<file path="src/rtl/game_timer_if.sv">
// Signal bundle between the whack-a-mole round controller and the game/display side.
interface game_timer_if;
   logic       start;
   logic       abort;
   logic       EN;
   logic [3:0] secs_tens;
   logic [3:0] secs_ones;
   logic [1:0] state;
   logic       game_over;
   logic       warn;

   modport master (
      output start, abort,
      input  EN, secs_tens, secs_ones, state, game_over, warn
   );

   modport slave (
      input  start, abort,
      output EN, secs_tens, secs_ones, state, game_over, warn
   );
endinterface

</file>
<file path="src/rtl/game_timer.sv">
// Whack-a-mole round controller: BCD seconds countdown gating the game's EN input.
// Optional pause/resume on start is enabled by defining GAME_TIMER_PAUSE_EN.
module game_timer #(
   parameter int TICK_DIV  = 50000000,
   parameter int GAME_SECS = 60,
   parameter int WARN_SECS = 10
) (
   input logic         Clk,
   input logic         reset,
   game_timer_if.slave bus
);

   typedef enum logic [1:0] {
      IDLE  = 2'b00,
      RUN   = 2'b01,
      OVER  = 2'b10,
      PAUSE = 2'b11
   } state_t;

   localparam int            PW          = $clog2(TICK_DIV);
   localparam logic [PW-1:0] PRESC_MAX   = PW'(TICK_DIV - 1);
   localparam logic [3:0]    RELOAD_TENS = 4'(GAME_SECS / 10);
   localparam logic [3:0]    RELOAD_ONES = 4'(GAME_SECS % 10);

   state_t        state_r;
   logic          start_q;
   logic [PW-1:0] presc;
   logic [3:0]    tens;
   logic [3:0]    ones;
   logic          en_r;
   logic          go_r;
   logic          rise;
   logic          tick;
   logic          pause_req;
   logic [6:0]    remaining;

   assign rise = bus.start & ~start_q;
   assign tick = (presc == PRESC_MAX);

`ifdef GAME_TIMER_PAUSE_EN
   assign pause_req = rise;
`else
   assign pause_req = 1'b0;
`endif

   always_ff @(posedge Clk) begin
      if (reset) begin
         state_r <= IDLE;
         start_q <= 1'b1;
         presc   <= '0;
         tens    <= RELOAD_TENS;
         ones    <= RELOAD_ONES;
         en_r    <= 1'b0;
         go_r    <= 1'b0;
      end else begin
         start_q <= bus.start;
         go_r    <= 1'b0;
         if (bus.abort) begin
            state_r <= IDLE;
            en_r    <= 1'b0;
            presc   <= '0;
            tens    <= RELOAD_TENS;
            ones    <= RELOAD_ONES;
         end else begin
            case (state_r)
               IDLE, OVER: begin
                  if (rise) begin
                     state_r <= RUN;
                     en_r    <= 1'b1;
                     presc   <= '0;
                     tens    <= RELOAD_TENS;
                     ones    <= RELOAD_ONES;
                  end
               end
               RUN: begin
                  // A pause request wins over a coincident tick: prescaler freezes as-is.
                  if (pause_req) begin
                     state_r <= PAUSE;
                     en_r    <= 1'b0;
                  end else if (tick) begin
                     presc <= '0;
                     if (tens == 4'd0 && ones == 4'd1) begin
                        state_r <= OVER;
                        en_r    <= 1'b0;
                        go_r    <= 1'b1;
                        ones    <= 4'd0;
                     end else if (ones == 4'd0) begin
                        ones <= 4'd9;
                        tens <= tens - 4'd1;
                     end else begin
                        ones <= ones - 4'd1;
                     end
                  end else begin
                     presc <= presc + PW'(1);
                  end
               end
               PAUSE: begin
                  if (rise) begin
                     state_r <= RUN;
                     en_r    <= 1'b1;
                  end
               end
            endcase
         end
      end
   end

   assign remaining = (7'(tens) * 7'd10) + 7'(ones);

   assign bus.EN        = en_r;
   assign bus.state     = state_r;
   assign bus.secs_tens = tens;
   assign bus.secs_ones = ones;
   assign bus.game_over = go_r;
   assign bus.warn      = ((state_r == RUN) || (state_r == PAUSE)) &&
                          (remaining <= 7'(WARN_SECS));

endmodule

</file>
<file path="src/flat_wrapper.sv">
// flat-port wrapper written by rule: the top's interface ports become plain ports
module game_timer_flat 
#(
   parameter int TICK_DIV  = 50000000,
   parameter int GAME_SECS = 60,
   parameter int WARN_SECS = 10
)
  (Clk, reset, bus_start, bus_abort, bus_EN, bus_secs_tens, bus_secs_ones, bus_state, bus_game_over, bus_warn);
  game_timer_if bus_i ();
  input logic Clk;
  input logic reset;
  input wire logic [$bits(bus_i.start)-1:0] bus_start;
  input wire logic [$bits(bus_i.abort)-1:0] bus_abort;
  output wire logic [$bits(bus_i.EN)-1:0] bus_EN;
  output wire logic [$bits(bus_i.secs_tens)-1:0] bus_secs_tens;
  output wire logic [$bits(bus_i.secs_ones)-1:0] bus_secs_ones;
  output wire logic [$bits(bus_i.state)-1:0] bus_state;
  output wire logic [$bits(bus_i.game_over)-1:0] bus_game_over;
  output wire logic [$bits(bus_i.warn)-1:0] bus_warn;
  assign bus_i.start = bus_start;
  assign bus_i.abort = bus_abort;
  assign bus_EN = bus_i.EN;
  assign bus_secs_tens = bus_i.secs_tens;
  assign bus_secs_ones = bus_i.secs_ones;
  assign bus_state = bus_i.state;
  assign bus_game_over = bus_i.game_over;
  assign bus_warn = bus_i.warn;
  game_timer #(.TICK_DIV(TICK_DIV), .GAME_SECS(GAME_SECS), .WARN_SECS(WARN_SECS)) u_core (.Clk(Clk), .reset(reset), .bus(bus_i));
endmodule
</file>
<file path="config.mk">
export PLATFORM = ihp-sg13g2
export DESIGN_NAME = game_timer_flat
export DESIGN_NICKNAME = d
export VERILOG_FILES = /design/src/rtl/game_timer_if.sv /design/src/rtl/game_timer.sv /design/src/flat_wrapper.sv
export SDC_FILE = /design/constraint.sdc
export NUM_CORES = 1
export LEC_CHECK = 0
export CORE_MARGIN = 24
export CORE_UTILIZATION = 36
export CTS_BUF_LIST = sg13g2_buf_8
export CTS_CLUSTER_DIAMETER = 200
export DETAILED_ROUTE_END_ITERATION = 7
export DONT_BUFFER_PORTS = 1
export GPL_ROUTABILITY_DRIVEN = 1
export SYNTH_ARGS = -nofsm -noshare
export SYNTH_HDL_FRONTEND = slang
export SYNTH_SLANG_ARGS = --single-unit
</file>
<file path="constraint.sdc">
create_clock -name Clk -period 2.04 [get_ports Clk]
set_clock_uncertainty 0.2 [all_clocks]
set_input_delay 0.102 -clock Clk [delete_from_list [all_inputs] [get_ports Clk]]
set_output_delay 0.102 -clock Clk [all_outputs]
set_load 0.02 [all_outputs]
</file>
# Word-level counts from Yosys, hierarchy flattened
# Cells that the tools add are included.
[word_totals]
register_bits = 39
latch_bits = 0
ramBits = 0
romBits = 0
in_bits = 4
elab_cells = 65
n_memories = 0
[classes]
add_sub_neg = 4
multipliers = 1
div = 0
order_cmp = 1
n_eq_ne = 11
shift = 0
mux = 22
bitwise = 4
n_reduce_logical = 15
[ops]
columns = ["op", "n"]
rows = [
  ["26-bit two-way mux", 2],
  ["26-bit case mux with 2 select lines", 1],
  ["4-bit two-way mux", 8],
  ["26-bit by 1-bit adder with 26-bit output, second input constant", 1],
  ["26-bit == test, second input constant", 1],
  ["4-bit case mux with 2 select lines", 2],
  ["2-bit by 1-bit inequality test with 1-bit output, second input constant", 5],
  ["4-bit zero test", 2],
  ["4-bit by 1-bit subtractor with 4-bit output, second input constant", 2],
  ["7-bit by 4-bit adder with 7-bit output", 1],
  ["7-bit by 4-bit less-or-equal comparator with 1-bit output, second input constant", 1],
  ["4-bit by 3-bit multiplier with 6-bit output, second input constant", 1],
  ["2-bit two-way mux", 3],
  ["3-bit AND reduction", 2],
  ["5-bit AND reduction", 1],
  ["2-bit == test, second input constant", 2],
  ["4-bit by 1-bit == test with 1-bit output, second input constant", 1],
  ["1-bit two-way mux", 4],
  ["2-bit case mux with 2 select lines", 1],
  ["2-bit OR reduction", 2],
  ["4-bit OR reduction", 1],
  ["1-bit inverter", 3],
  ["3-bit OR reduction", 1],
  ["2-bit by 1-bit == test with 1-bit output, second input constant", 1],
  ["8 further kinds", 9],
]

# Depth between registers and ports, before layout
# Gate-level depths: netlist (run 1).
[depth]
depth_word = 5
ltp_mapped = 7
mapped_depth_nobuf = 5

# Worst setup path before layout (run 1)
# Ideal clock, no wire load.
[synth_timing]
path_kind = "reg2reg"
start = "register u_core.presc[2]"
end = "register u_core.tens[0], in the netlist u_core.bus.secs_tens[0]"
setup_time_ns = 0.127
arrival_time_ns = 1.134
t_required_ns = 1.713
path_slack_ns = 0.579
path_stages_with_launch = 8
path_buffers = 2
cell_sequence = "dfrbpq_1 > nand4_1 > buf_1 > nor4_2 > nand4_1 > nand2_1 > buf_8 > a22oi_1"
[synth_between]
elab_chain_cells = 3
[synth_rtl]
columns = ["element", "line", "rtl"]
rows = [
  ["start: declaration", "game_timer.sv:27", "logic [PW-1:0] presc;"],
  ["start signal: assignment", "game_timer.sv:94", "presc <= presc + PW'(1);"],
  ["26-bit == test", "game_timer.sv:38", "assign tick = (presc == PRESC_MAX);"],
  ["2-bit by 1-bit inequality test with 1-bit output (no line)", "-", ""],
  ["5-bit AND reduction (no line)", "-", ""],
  ["end signal: assignment", "game_timer.sv:89", "tens <= tens - 4'd1;"],
  ["end: declaration", "game_timer.sv:28", "logic [3:0] tens;"],
]
# No other way between the ends.
# A chain may end at the register's enable or synchronous reset.

# Worst setup path in the final report (run 1)
[layout_timing]
start = "register u_core.presc[21]"
end = "register u_core.state_r[0], in the netlist u_core.bus.state[0]"
[layout_between]
elab_chain_cells = 3
[layout_rtl]
columns = ["element", "line", "rtl"]
rows = [
  ["26-bit == test", "game_timer.sv:38", ""],
  ["2-bit by 1-bit inequality test with 1-bit output (no line)", "-", ""],
  ["3-bit AND reduction (no line)", "-", ""],
  ["end signal: assignment", "game_timer.sv:48", "state_r <= IDLE;"],
  ["end signal: assignment", "game_timer.sv:59", "state_r <= IDLE;"],
  ["end signal: assignment", "game_timer.sv:68", "state_r <= RUN;"],
  ["end: declaration", "game_timer.sv:25", "state_t state_r;"],
]
# No other way between the ends.

==> results, run 1 <==
- The run finished with clean final reports.
- The number of tap cells inserted is 0.
- The number of antenna diodes in the final layout is 0.
- The number of iterations in the first detailed-routing pass is 4.
- The largest net degree at the start of global routing is 9.
- Static timing analysis puts the maximum clock frequency at 577 MHz.
- Detailed routing placed a total of 306 um of wire on Metal4.
- The core footprint is 0.0108 mm^2.
- Across every metal layer, demand over resource in global routing totals 0.0465.
- The number of warnings issued by yosys is 1.
- The transition time at the pin with the least slew margin is 434 ps.
- The startpoint identified for the worst hold timing path is reset.
- Port buffering added 0 buffers.
- Wire segments on Metal3 add up to 3260 um in the final route.
- Of the cells placed in the final design, the portion with a size suffix greater than 1 is 0.0392.
- The half-perimeter wire length of the detailed placement result is 5740 um.
- The worst ir drop on vdd is 4.14 mV.
- The cell count after synthesis is 274.
- The kind of cell adding the most delay to the critical path is simple AND/OR/NAND/NOR gates.
- No sink is reached through more buffers than the 2 on the longest clock path.
- The most area-hungry cell type in the Yosys netlist is sg13g2_dfrbpq_1.
- The routed wire length is 7620 um.
- The count of standard-cell rows is 27.
- The final-report hold violation count is 0.
- The worst setup path is launched from a flop.
- The routed wire length per instance is 23.0 um.
- For this design the static power due to leakage is 396 nW.
- The max-fanout violation count is 0.
- Compared with the post-synthesis result, the final layout area differs by 14.3%.
- The max-slew headroom at the worst pin is 0.827.
- The number of placed I/O pins is 17.
- The average instance in the mapped netlist occupies 14.9 um^2.
- After detailed routing, the wire length on Metal2 is 4040 um.
- Max-cap violations in this run came to 0.
- The category of the critical setup timing path is flop to flop.
- The number of nets at the end of the flow is 336.
- The number of pins exceeding their max-slew limit in the final report is 0.
- TritonCTS built the clock tree.
- The remaining antenna violation count is 0.
- Measured along the y axis, the die boundary spans 154 um.
- Setup violations remaining at the end of the flow were counted as 0.
- In this run the worst hold path is classified as input pin to flop.
- In this run the critical register-to-register path is launched from u_core.presc[21].
- The commonest register cell after synthesis is sg13g2_dfrbpq_1.
- The combined buffer and inverter count along the critical path is 0.
- The count of fill cells added during filler insertion is 685.
- The wire length of the first global-routing pass is 12300 um.
- For this run the aggregate overflow at the end of global routing stands at 0.
- Clock-pin slew was measured on the worst setup and hold paths at 30 ps.
- Tracing the worst setup path back leads to its startpoint at u_core.presc[21].
- The clock root buffer master is sg13g2_buf_8.
- The share of the Yosys chip area taken by registers is 0.456.
- Of the available clock period, the critical path in the final layout requires 0.850.
- Dividing the detail-routed via count by the number of cells gives 6.20.
- The nature of the critical path endpoint is a flop.
- The data arrival time at the worst-slack endpoint is 1580 ps.
- For the final routed database, the setup TNS stands at 0 ps.
- The clock insertion delay at the later pin of the skew report is 170 ps.
- The netlist area before placement is 0.00408 mm^2.
- Traced cell by cell, the critical path runs through nand4_1, nor4_2, nand4_1, o21ai_1, a21oi_1.
- Buffers inserted during clock tree synthesis total 9.
- The share of synthesized area in the top cell type comes to 0.456.
- In this run the worst path has a maximum fanout of 7.
- The die is 154 um wide.
- Setup repair after global routing left no endpoint under its margin.
- The worst path needs 1730 ps of the cycle, external delays included.
- The number of global-route vias before repair came to 2000.
- The required time of the critical path is 1890 ps.
- CTS saw 38 sinks.
- The largest single stage delay on the critical path is 410 ps.
- The number of different library cells used by synthesis comes to 31.
- The final route contains 2057 vias.
- The clock tree synthesis step divided the H-tree into 3 levels.
- The initial utilization of the core area, before any placement, comes to 0.377.
- The congestion estimate from routability-driven global placement came to 0.493.
- The cell area power density is 339 mW/mm^2.
- The number of antenna violations at the first check in global routing was 0.
- Sorting the synthesized cells by area gives the leading types as sg13g2_dfrbpq_1 46%, sg13g2_nor2_1 6.0%, sg13g2_a21oi_1 4.4%, sg13g2_nand3_1 4.4%, sg13g2_o21ai_1 4.4%.
- In the routed design, unresolved DRC markers number 0.
- The cell type with the highest occurrence count on the critical path is sg13g2_nand4_1.
- The synthesized design contains 38 register bits.
- Among all stages on the critical path, the largest delay is contributed by sg13g2_nand4_1.
- The number of buffers added for setup after CTS is 0.
- Hold timing on the final database bottoms out at a slack of 84.1 ps.
- After the first detailed-routing iteration, the DRC count stood at 166.
- The floorplan step defined a die boundary enclosing 0.0239 mm^2.
worst register-to-register path, stage delays in order, from the launching register on:
cell and delay [ps]:
sg13g2_dfrbpq_1 230, sg13g2_nand4_1 230, sg13g2_nor4_2 270, sg13g2_nand4_1 410, sg13g2_o21ai_1 180, sg13g2_a21oi_1 90
through the flow:
step | util | area, um^2 | setup WS [ps] | total power, mW | std cells
2_1_floorplan | - | 4350 | 579 | 1.05 | 311
3_3_place_gp | 0.404 | 4380 | 389 | 1.06 | 317
3_5_place_dp | 0.404 | 4380 | 297 | 1.06 | 317
4_1_cts | 0.431 | 4660 | 291 | 1.59 | 332
5_1_grt | 0.431 | 4660 | 114 | 1.63 | 332
6_report | 0.431 | 4660 | 306 | 1.58 | 332
flip-flops by register name, summed over array words and instances, names as in the netlist:
name,cells
u_core.presc,26
u_core.bus.game_over,1
u_core.bus.secs_tens,4
u_core.bus.state,2
u_core.bus.secs_ones,4
u_core.start_q,1
placed cells by master (no fill, tap or decap), types with 6 or more instances in the layout:
master	count
sg13g2_dfrbpq_1	38
sg13g2_tiehi	38
sg13g2_nor2_1	34
sg13g2_nand2_1	24
sg13g2_inv_1	21
sg13g2_o21ai_1	20
sg13g2_nand3_1	20
sg13g2_a21oi_1	20
sg13g2_buf_1	18
sg13g2_nand4_1	16
sg13g2_nor4_1	10
sg13g2_buf_8	9
sg13g2_a22oi_1	8
sg13g2_xnor2_1	6
final cells by class:
type / count / area (um^2) / area share
sequential: 38 / 1860 / 0.399
clock buffer: 9 / 212 / 0.0455
timing repair buffer: 22 / 196 / 0.0420
multi-input combinational: 204 / 2000 / 0.430
inverter: 19 / 103 / 0.0222
tie: 38 / 276 / 0.0591
clock inverter: 2 / 10.9 / 0.00233
Yosys cell counts, types with 2 or more instances:
| master | instances |
|---|---|
| sg13g2_nand2_1 | 24 |
| sg13g2_nor4_1 | 10 |
| sg13g2_a21oi_1 | 20 |
| sg13g2_nand2b_1 | 5 |
| sg13g2_nand4_1 | 16 |
| sg13g2_and4_1 | 2 |
| sg13g2_a221oi_1 | 4 |
| sg13g2_mux2_1 | 4 |
| sg13g2_dfrbpq_1 | 38 |
| sg13g2_o21ai_1 | 20 |
| sg13g2_nor4_2 | 2 |
| sg13g2_nor2_1 | 34 |
| sg13g2_or3_1 | 5 |
| sg13g2_or4_1 | 2 |
| sg13g2_nand3_1 | 20 |
| sg13g2_xnor2_1 | 6 |
| sg13g2_buf_1 | 11 |
| sg13g2_a22oi_1 | 8 |
| sg13g2_a21o_1 | 2 |
| sg13g2_nor3_1 | 4 |
| sg13g2_and2_1 | 2 |
| sg13g2_and3_1 | 2 |
| sg13g2_inv_1 | 19 |
| sg13g2_nand3b_1 | 3 |
| sg13g2_or2_1 | 5 |
final timing paths:
| check | depth (start not counted) | slack, ps | end |
|---|---|---|---|
| min | 4 | 80 | u_core.bus.secs_ones[0] |
| max | 5 | 310 | u_core.bus.state[0] |
| max reg2reg | 5 | 310 | u_core.bus.state[0] |
| min reg2reg | 2 | 120 | u_core.presc[25] |
where the power goes:
group          switching [mW]  internal (mW)
Clock                   0.200          0.326
Sequential            0.00363           1.01
Combinational          0.0313         0.0130
per-layer routing:
| layer | share of wire | GRT usage |
|---|---|---|
| Metal3 | 0.43 | 0.0722 |
| Metal2 | 0.53 | 0.119 |
| Metal4 | 0.040 | 0 |
| Metal5 | 0.0016 | 0 |
timing repair:
action                    in CTS  in global routing
resized for setup              0                  0
hold endpoints to repair       4                  0
hold buffers                   4                  0
logic make-up (layout without fill, tap and decap cells):
logic type,Yosys count,in the layout,synth area share
AND/OR/NAND/NOR,139,139,0.318
buffers and inverters,31,52,0.0507
other,1,38,0.00178
flip-flops,38,38,0.456
AO/OA/AOI/OAI,54,54,0.131
XOR/XNOR,7,7,0.0249
multiplexers,4,4,0.0178
No activity file was read; power rests on OpenSTA's default activity.
==> inputs of run 2 (changes only) <==
- CORE_ASPECT_RATIO: unset -> 1.4
==> run 2 against run 1 <==
Via count is 1.5% lower. Core utilization is 0.24 points lower. Combinational power hardly changed. Critical endpoint is now u_core.bus.secs_tens[3]. Largest cell class unchanged.
==> results, run 2 (synthesis gave the netlist of run 1 again) <==
- The first global-routing pass estimated 12400 um of wire.
- The max-slew headroom at the worst pin is 0.820.
- The die is 138 um wide.
- The worst setup path is captured at a flop.
- Port buffering added 0 buffers.
- The cell-internal power is 1.34 mW.
- The worst hold slack after final layout is 122 ps.
- The fraction of layout instances using a drive strength above 1 is 0.0424.
- After the last flow step, the layout net total stands at 334.
- For this run, design rule violations remaining after detail routing come to 0.
- The type of origin of the critical path is a flop.
- The share of total power dissipated in the clock network is 0.334.
- After clock tree synthesis, the repair step resized 0 gates.
- The clock transition at the registers of the reported paths is 30 ps.
- The top cell types in the final layout, fill and taps aside, are 38 x sg13g2_dfrbpq_1, 38 x sg13g2_tiehi, 34 x sg13g2_nor2_1, 24 x sg13g2_nand2_1, 21 x sg13g2_inv_1.
- The post-layout minimum cycle time is 1780 ps.
- The floorplan step defined a die boundary enclosing 0.0240 mm^2.
- Post-CTS timing repair inserted 0 buffers for setup.
- Along the worst path, the maximum fanout reaches 7.
- Tracing the worst setup path back leads to its startpoint at u_core.presc[2].
- The cell count after placement is 315.
- The setup path with the least slack is of type flop to flop.
- Before antenna repair, the detailed router went through 4 iterations.
- The finished cells cover 0.00465 mm^2.
- The count of standard-cell rows is 32.
- The sequential cell area in the final layout is 0.00186 mm^2.
- The fraction of the core area covered by cells at the end of the flow is 0.428.
- The post-route fraction of the period consumed by the critical path is 0.872.
- The number of antenna violations at the first check in global routing is 0.
- The number of H-tree levels is 3.
- The root buffer cell chosen for the clock tree is sg13g2_buf_8.
- The number of global-route vias before repair is 1966.
- The flow ran to the end, and the final reports show no timing, DRC or antenna violations.
- Summing all placed instances gives a cell area of 0.00436 mm^2.
- Setup violations remaining at the end of the flow were counted as 0.
- The transition time at the pin with the least slew margin is 451 ps.
- The number of tap cells inserted is 0.
- The routed wire length per instance is 22.9 um.
- The total congestion overflow after global routing is 0.
- The leakage component of the power is 400 nW.
- Relative to the synthesized area, the layout overhead comes to 14.0%.
- The final-report hold violation count is 0.
- The combinational fraction of design power is 0.028.
- The clock tree from TritonCTS is built.
- Data on the critical path is required at its endpoint by 1880 ps.
- The multi-input gate area in the final layout is 0.00200 mm^2.
- The longest clock path from root to sink contains 2 buffers.
- The worst ir drop on vdd is 1.85 mV.
- In this run the power density over the cells is 340 mW/mm^2.
- Clock tree synthesis found a total of 38 sinks.
- The top achievable clock speed is 562 MHz.
- The startpoint of the most critical register-to-register path is u_core.presc[2].
- The number of pins exceeding their max-slew limit in the final report is 0.
- The clock insertion delay at the later pin of the skew report is 170 ps.
- The worst hold path belongs to the class input pin to flop.
- In the final timing run, aggregate negative setup slack is 0 ps.
- Setup repair after global routing left no endpoint under its margin.
- The startpoint of the lowest-slack hold path is reset.
- The data arrival time at the worst-slack endpoint is 1610 ps.
- The register with the most flip-flops in the layout has 26 of them.
- The most flop-heavy register is u_core.presc.
- The max-fanout violation count is 0.
- Once routing completed, OpenROAD measured the worst setup slack at 262 ps.
- The overall via count from detail_route is 2026.
- The number of buffers created by CTS is 9.
- Entering global routing, the biggest net connects 9 pins.
- The routability congestion estimate is 0.508.
- The post-route non-filler standard cell count is 330.
- The half-perimeter wire length of the detailed placement result is 5840 um.
- The vertical die dimension is 174 um.
- After detailed routing, the total wire length is 7550 um.
- The initial utilization of the core area, before any placement, comes to 0.376.
- The floorplan step defined a core boundary enclosing 0.0109 mm^2.
- The repair_antennas step left the layout with diodes totalling 0.
- Across the run, the number of max-cap violations was 0.
- Of the total power, the share spent switching nets is 0.149.
- The number of placed I/O pins is 17.
- The total routing resource utilization after global routing is 0.0456.
- The net switching power of the design is 0.235 mW.
- The filler cells instantiated in the layout total 682.
- Timing analysis after detailed placement gives a worst setup slack of 292 ps.
- The register share of total power is 0.638.
- The total power draw is 1.58 mW.
- The detailed router finished its first iteration with 111 violations.
- The via-per-instance ratio is 6.14.
- The remaining antenna violation count is 0.
==> run 2: cell count changes in the layout (fill, tap and decap cells not counted), sizes merged <==
cell / change
buf: -2
==> run 2: power by group through the flow <==
stage          clock (mW)  combinational, mW  sequential, mW
6_report            0.527             0.0444            1.01
5_1_grt             0.576             0.0506            1.01
4_1_cts             0.543             0.0434            1.01
3_5_place_dp            0             0.0385            1.02
3_3_place_gp            0             0.0387            1.02
2_1_floorplan           0             0.0312            1.02
==> run 2: timing repair <==
action,4_1_cts,5_1_grt
hold endpoints to repair,3,0
hold buffers,4,0
endpoints found under the setup margin,0,0
==> run 2: critical path, cell delays in order, from the launching register on <==
cell and delay [ps]:
sg13g2_dfrbpq_1 220, sg13g2_nand4_1 340, sg13g2_nor3_1 210, sg13g2_nand4_1 410
sg13g2_o21ai_1 170, sg13g2_a221oi_1 90
==> run 2: path summary, 6_finish.rpt <==
path                                           endpoint  slack (ps)  depth (start not counted)
worst min register to register         u_core.presc[25]         130                          2
worst min-delay path                    u_core.presc[5]         120                          3
worst max register to register  u_core.bus.secs_tens[3]         260                          5
worst max-delay path            u_core.bus.secs_tens[3]         260                          5
==> run 2: layout make-up <==
cell class / count / share of cell area
Clock buffer: 9 / 0.0456
Multi-Input combinational cell: 204 / 0.431
Timing Repair Buffer: 20 / 0.0394
Inverter: 19 / 0.0222
Sequential cell: 38 / 0.400
Tie cell: 38 / 0.0593
Clock inverter: 2 / 0.00234
==> run 2: metal layers <==
layer | routed length, um | global-route usage | part of all wire
Metal5 | 0 | 0 | 0
Metal4 | 374 | 0 | 0.050
Metal2 | 4100 | 0.121 | 0.54
Metal3 | 3080 | 0.0678 | 0.41
==> inputs of run 3 (changes only) <==
- ABC_AREA: unset -> 1
==> run 3 against run 2 <==
Non-clock buffer count rose by 8. Design area down 3.2%. Die area down 4.7%. Critical endpoint is now u_core.presc[25].
==> results, run 3 <==
- The total congestion overflow after global routing is 0.
- The post-layout minimum cycle time is 1950 ps.
- The worst min-delay path class is flop to flop.
- IR analysis of the VDD net gives a maximum drop of 2.33 mV.
- The data arrival time at the worst-slack endpoint is 1800 ps.
- The clock root buffer master is sg13g2_buf_8.
- At the later pin of the worst-skew pair, clock insertion delay measures 170 ps.
- The area of the die is 0.0229 mm^2.
- The TritonCTS sink count is 38.
- The switching part of the total power is 0.152.
- Setup violations remaining at the end of the flow were counted as 0.
- In the layout the commonest cells are 45 x sg13g2_inv_1, 40 x sg13g2_nand2_1, 38 x sg13g2_nor2_1, 38 x sg13g2_tiehi, 35 x sg13g2_dfrbpq_1.
- After detailed routing, the number of remaining DRC violations is 0.
- The number of antenna diodes in the final layout is 0.
- The leakage component of the power is 362 nW.
- The number of flip-flops in the largest register is 26.
- The routability congestion estimate is 0.503.
- The register share of total power is 0.636.
- The post-synthesis to final-layout area growth is 18.5%.
- The worst-case clock buffer depth is 2.
- In this run the horizontal extent of the chip is 135 um.
- Of the total power, combinational logic draws 0.033.
- The die is 170 um tall.
- The commonest register cell after synthesis is sg13g2_dfrbpq_1.
- The type of origin of the critical path is a flop.
- Yosys attributes the largest share of cell area to sg13g2_dfrbpq_1 49%, sg13g2_nand2_1 7.6%, sg13g2_nor2_1 7.6%, sg13g2_inv_1 6.3%, sg13g2_a21oi_1 5.7%.
- Detailed placement finished with a half-perimeter wire length of 5370 um.
- The number of distinct standard cells referenced by the synthesized netlist is 23.
- The violation count after the first detailed-routing iteration is 72.
- The wire length of the first global-routing pass is 11400 um.
- The initial core utilization is 0.375.
- The max-fanout violation count is 0.
- The number of H-tree levels is 3.
- The least setup slack across all paths after layout is 88.1 ps.
- Headroom to the max-slew limit came out at 0.902.
- The most area-hungry cell type in the Yosys netlist is sg13g2_dfrbpq_1.
- STA puts the critical path data required time at 1890 ps.
- The tool flagged a number of max-cap violations equal to 0.
- The leading cell type in the layout, fill and taps excluded is sg13g2_inv_1.
- After clock tree synthesis, the clock-pin slew on the worst setup and hold paths is 30 ps.
- The floorplan has 31 rows.
- The number of global-route vias before repair is 1836.
- The register area share after synthesis is 0.490.
- The most flop-heavy register is u_core.presc.
- sg13g2_inv_1 is the most common cell in the netlist.
- The top achievable clock speed is 512 MHz.
- The number of placed I/O pins is 17.
- The core footprint is 0.0101 mm^2.
- The total routing resource utilization after global routing is 0.0452.
- The number of warnings issued by yosys is 1.
- The first detailed-routing pass ran for 4 iterations.
- The share of synthesized area in the top cell type comes to 0.490.
- The number of pins exceeding their max-slew limit in the final report is 0.
- The cell count after synthesis is 274.
- The routed wire length per instance is 20.6 um.
- Entering global routing, the biggest net connects 9 pins.
- After the last flow step, the layout net total stands at 349.
- The pre-CTS worst setup slack is 42.4 ps.
- Ranked by instance count, the synthesized netlist is headed by 44 x sg13g2_inv_1, 40 x sg13g2_nand2_1, 40 x sg13g2_nor2_1.
- The count of buffers from port buffering is 0.
- The remaining antenna violation count is 0.
- In the final layout, the share of cells above drive strength 1 is 0.0725.
- The netlist area before placement is 0.00380 mm^2.
- The transition time at the pin with the least slew margin is 247 ps.
- Dividing the synthesized area by the synthesized cell count gives 13.9 um^2.
- Dividing total power by cell area gives a power density of 353 mW/mm^2.
- Of the total power, the clock network draws 0.331.
- The run finished with clean final reports.
- In this run the power spent charging and discharging nets is 0.242 mW.
- The critical path is of the flop to flop type.
- After detailed routing, the total wire length is 7110 um.
- The detailed router placed 1964 vias in this run.
- The internal power of the cells totals 1.35 mW.
- The number of antenna violations at the first check in global routing came to 0.
- The highest net fanout along the worst path is 4.
- The post-route fraction of the period consumed by the critical path is 0.957.
- The clock tree from TritonCTS is built.
- The flow inserted 0 tap cells.
- After layout, the design draws a total of 1.59 mW.
- Clock tree synthesis inserted a total of 9 buffers.
- Setup repair after global routing could not meet its margin everywhere.
- In the routed layout, each cell is associated on average with a via count of 5.69.
- Synthesis inferred 38 register bits.
- STA classifies the critical path endpoint as a flop.
- The final-report hold violation count was 0.
run 3: cell count changes after synthesis, moves of 5 or more:
cell,before,now
sg13g2_nor2_1,34,40
sg13g2_nor4_1,10,4
sg13g2_or3_1,5,0
sg13g2_nor3_1,4,13
sg13g2_inv_1,19,44
sg13g2_xnor2_1,6,1
sg13g2_nand3_1,20,8
sg13g2_buf_1,11,3
sg13g2_nand2_1,24,40
sg13g2_or2_1,5,0
sg13g2_nand4_1,16,6
run 3: cell type report:
type | count | area [um^2]
Tie cell | 38 | 276
Sequential cell | 38 | 1870
Timing Repair Buffer | 28 | 247
Multi-Input combinational cell | 183 | 1630
Inverter | 47 | 263
Clock buffer | 9 | 212
Clock inverter | 2 | 10.9
Fill cell | 642 | 5620
run 3: what timing repair did:
item,in CTS,in global routing
setup buffers,0,8
hold endpoints to repair,7,0
resized for setup,0,6
hold buffers,4,0
endpoints found under the setup margin,0,18
run 3: power groups by stage:
| stage | Clock (mW) | Sequential [mW] | Combinational (mW) |
|---|---|---|---|
| after floorplan | 0 | 1.02 | 0.0336 |
| after global placement | 0 | 1.02 | 0.0463 |
| after detailed placement | 0 | 1.02 | 0.0464 |
| after CTS | 0.539 | 1.01 | 0.0513 |
| after global routing | 0.568 | 1.01 | 0.0610 |
| final | 0.526 | 1.01 | 0.0527 |
run 3: kinds of logic after synthesis:
group | count (synthesis) | synth area share
AOI/OAI and AO/OA | 59 | 0.151
other | 1 | 0.00191
and+or+nand+nor | 123 | 0.272
DFF | 38 | 0.490
xor gates and xnor gates | 1 | 0.00382
buffers and inverters | 52 | 0.0821
run 3: path summary, 6_finish.rpt:
kind / slack [ps] / end / cells past startpoint / from
max: 90 / u_core.presc[25] / 13 / u_core.presc[0]
min: 80 / u_core.presc[19] / 2 / u_core.presc[19]
max reg2reg: 90 / u_core.presc[25] / 13 / u_core.presc[0]
min reg2reg: 80 / u_core.presc[19] / 2 / u_core.presc[19]
run 3: per-stage QoR:
stage	setup TNS [ps]	cell area, um^2	instances	hold WS, ps	utilization
2_1_floorplan	0	4070	311	-1.25	-
3_3_place_gp	0	4140	322	3.37	0.408
3_5_place_dp	0	4140	322	1.22	0.408
4_1_cts	0	4420	337	87.9	0.437
5_1_grt	-182	4500	345	102	0.445
6_report	0	4500	345	83.5	0.445
run 3: metal layers:
layer / wire length [um] / vias up / GRT usage
Metal1: - / 1042 / -
Metal2: 4130 / 882 / 0.126
Metal3: 2780 / 40 / 0.0619
Metal4: 204 / 0 / 0
Metal5: 0 / - / 0
run 3: critical path, stage by stage, from the launching register on:
cell             delay [ps]
sg13g2_dfrbpq_2         200
sg13g2_nand2_2           80
sg13g2_nor3_2           110
sg13g2_nand4_1          140
sg13g2_buf_4            110
sg13g2_nor3_2           120
sg13g2_nand3_1          140
sg13g2_nor3_2           110
sg13g2_nand3_1          180
sg13g2_nor3_2           170
sg13g2_buf_1            110
sg13g2_nand3_1           60
sg13g2_nand3_1           50
sg13g2_a21oi_1           50
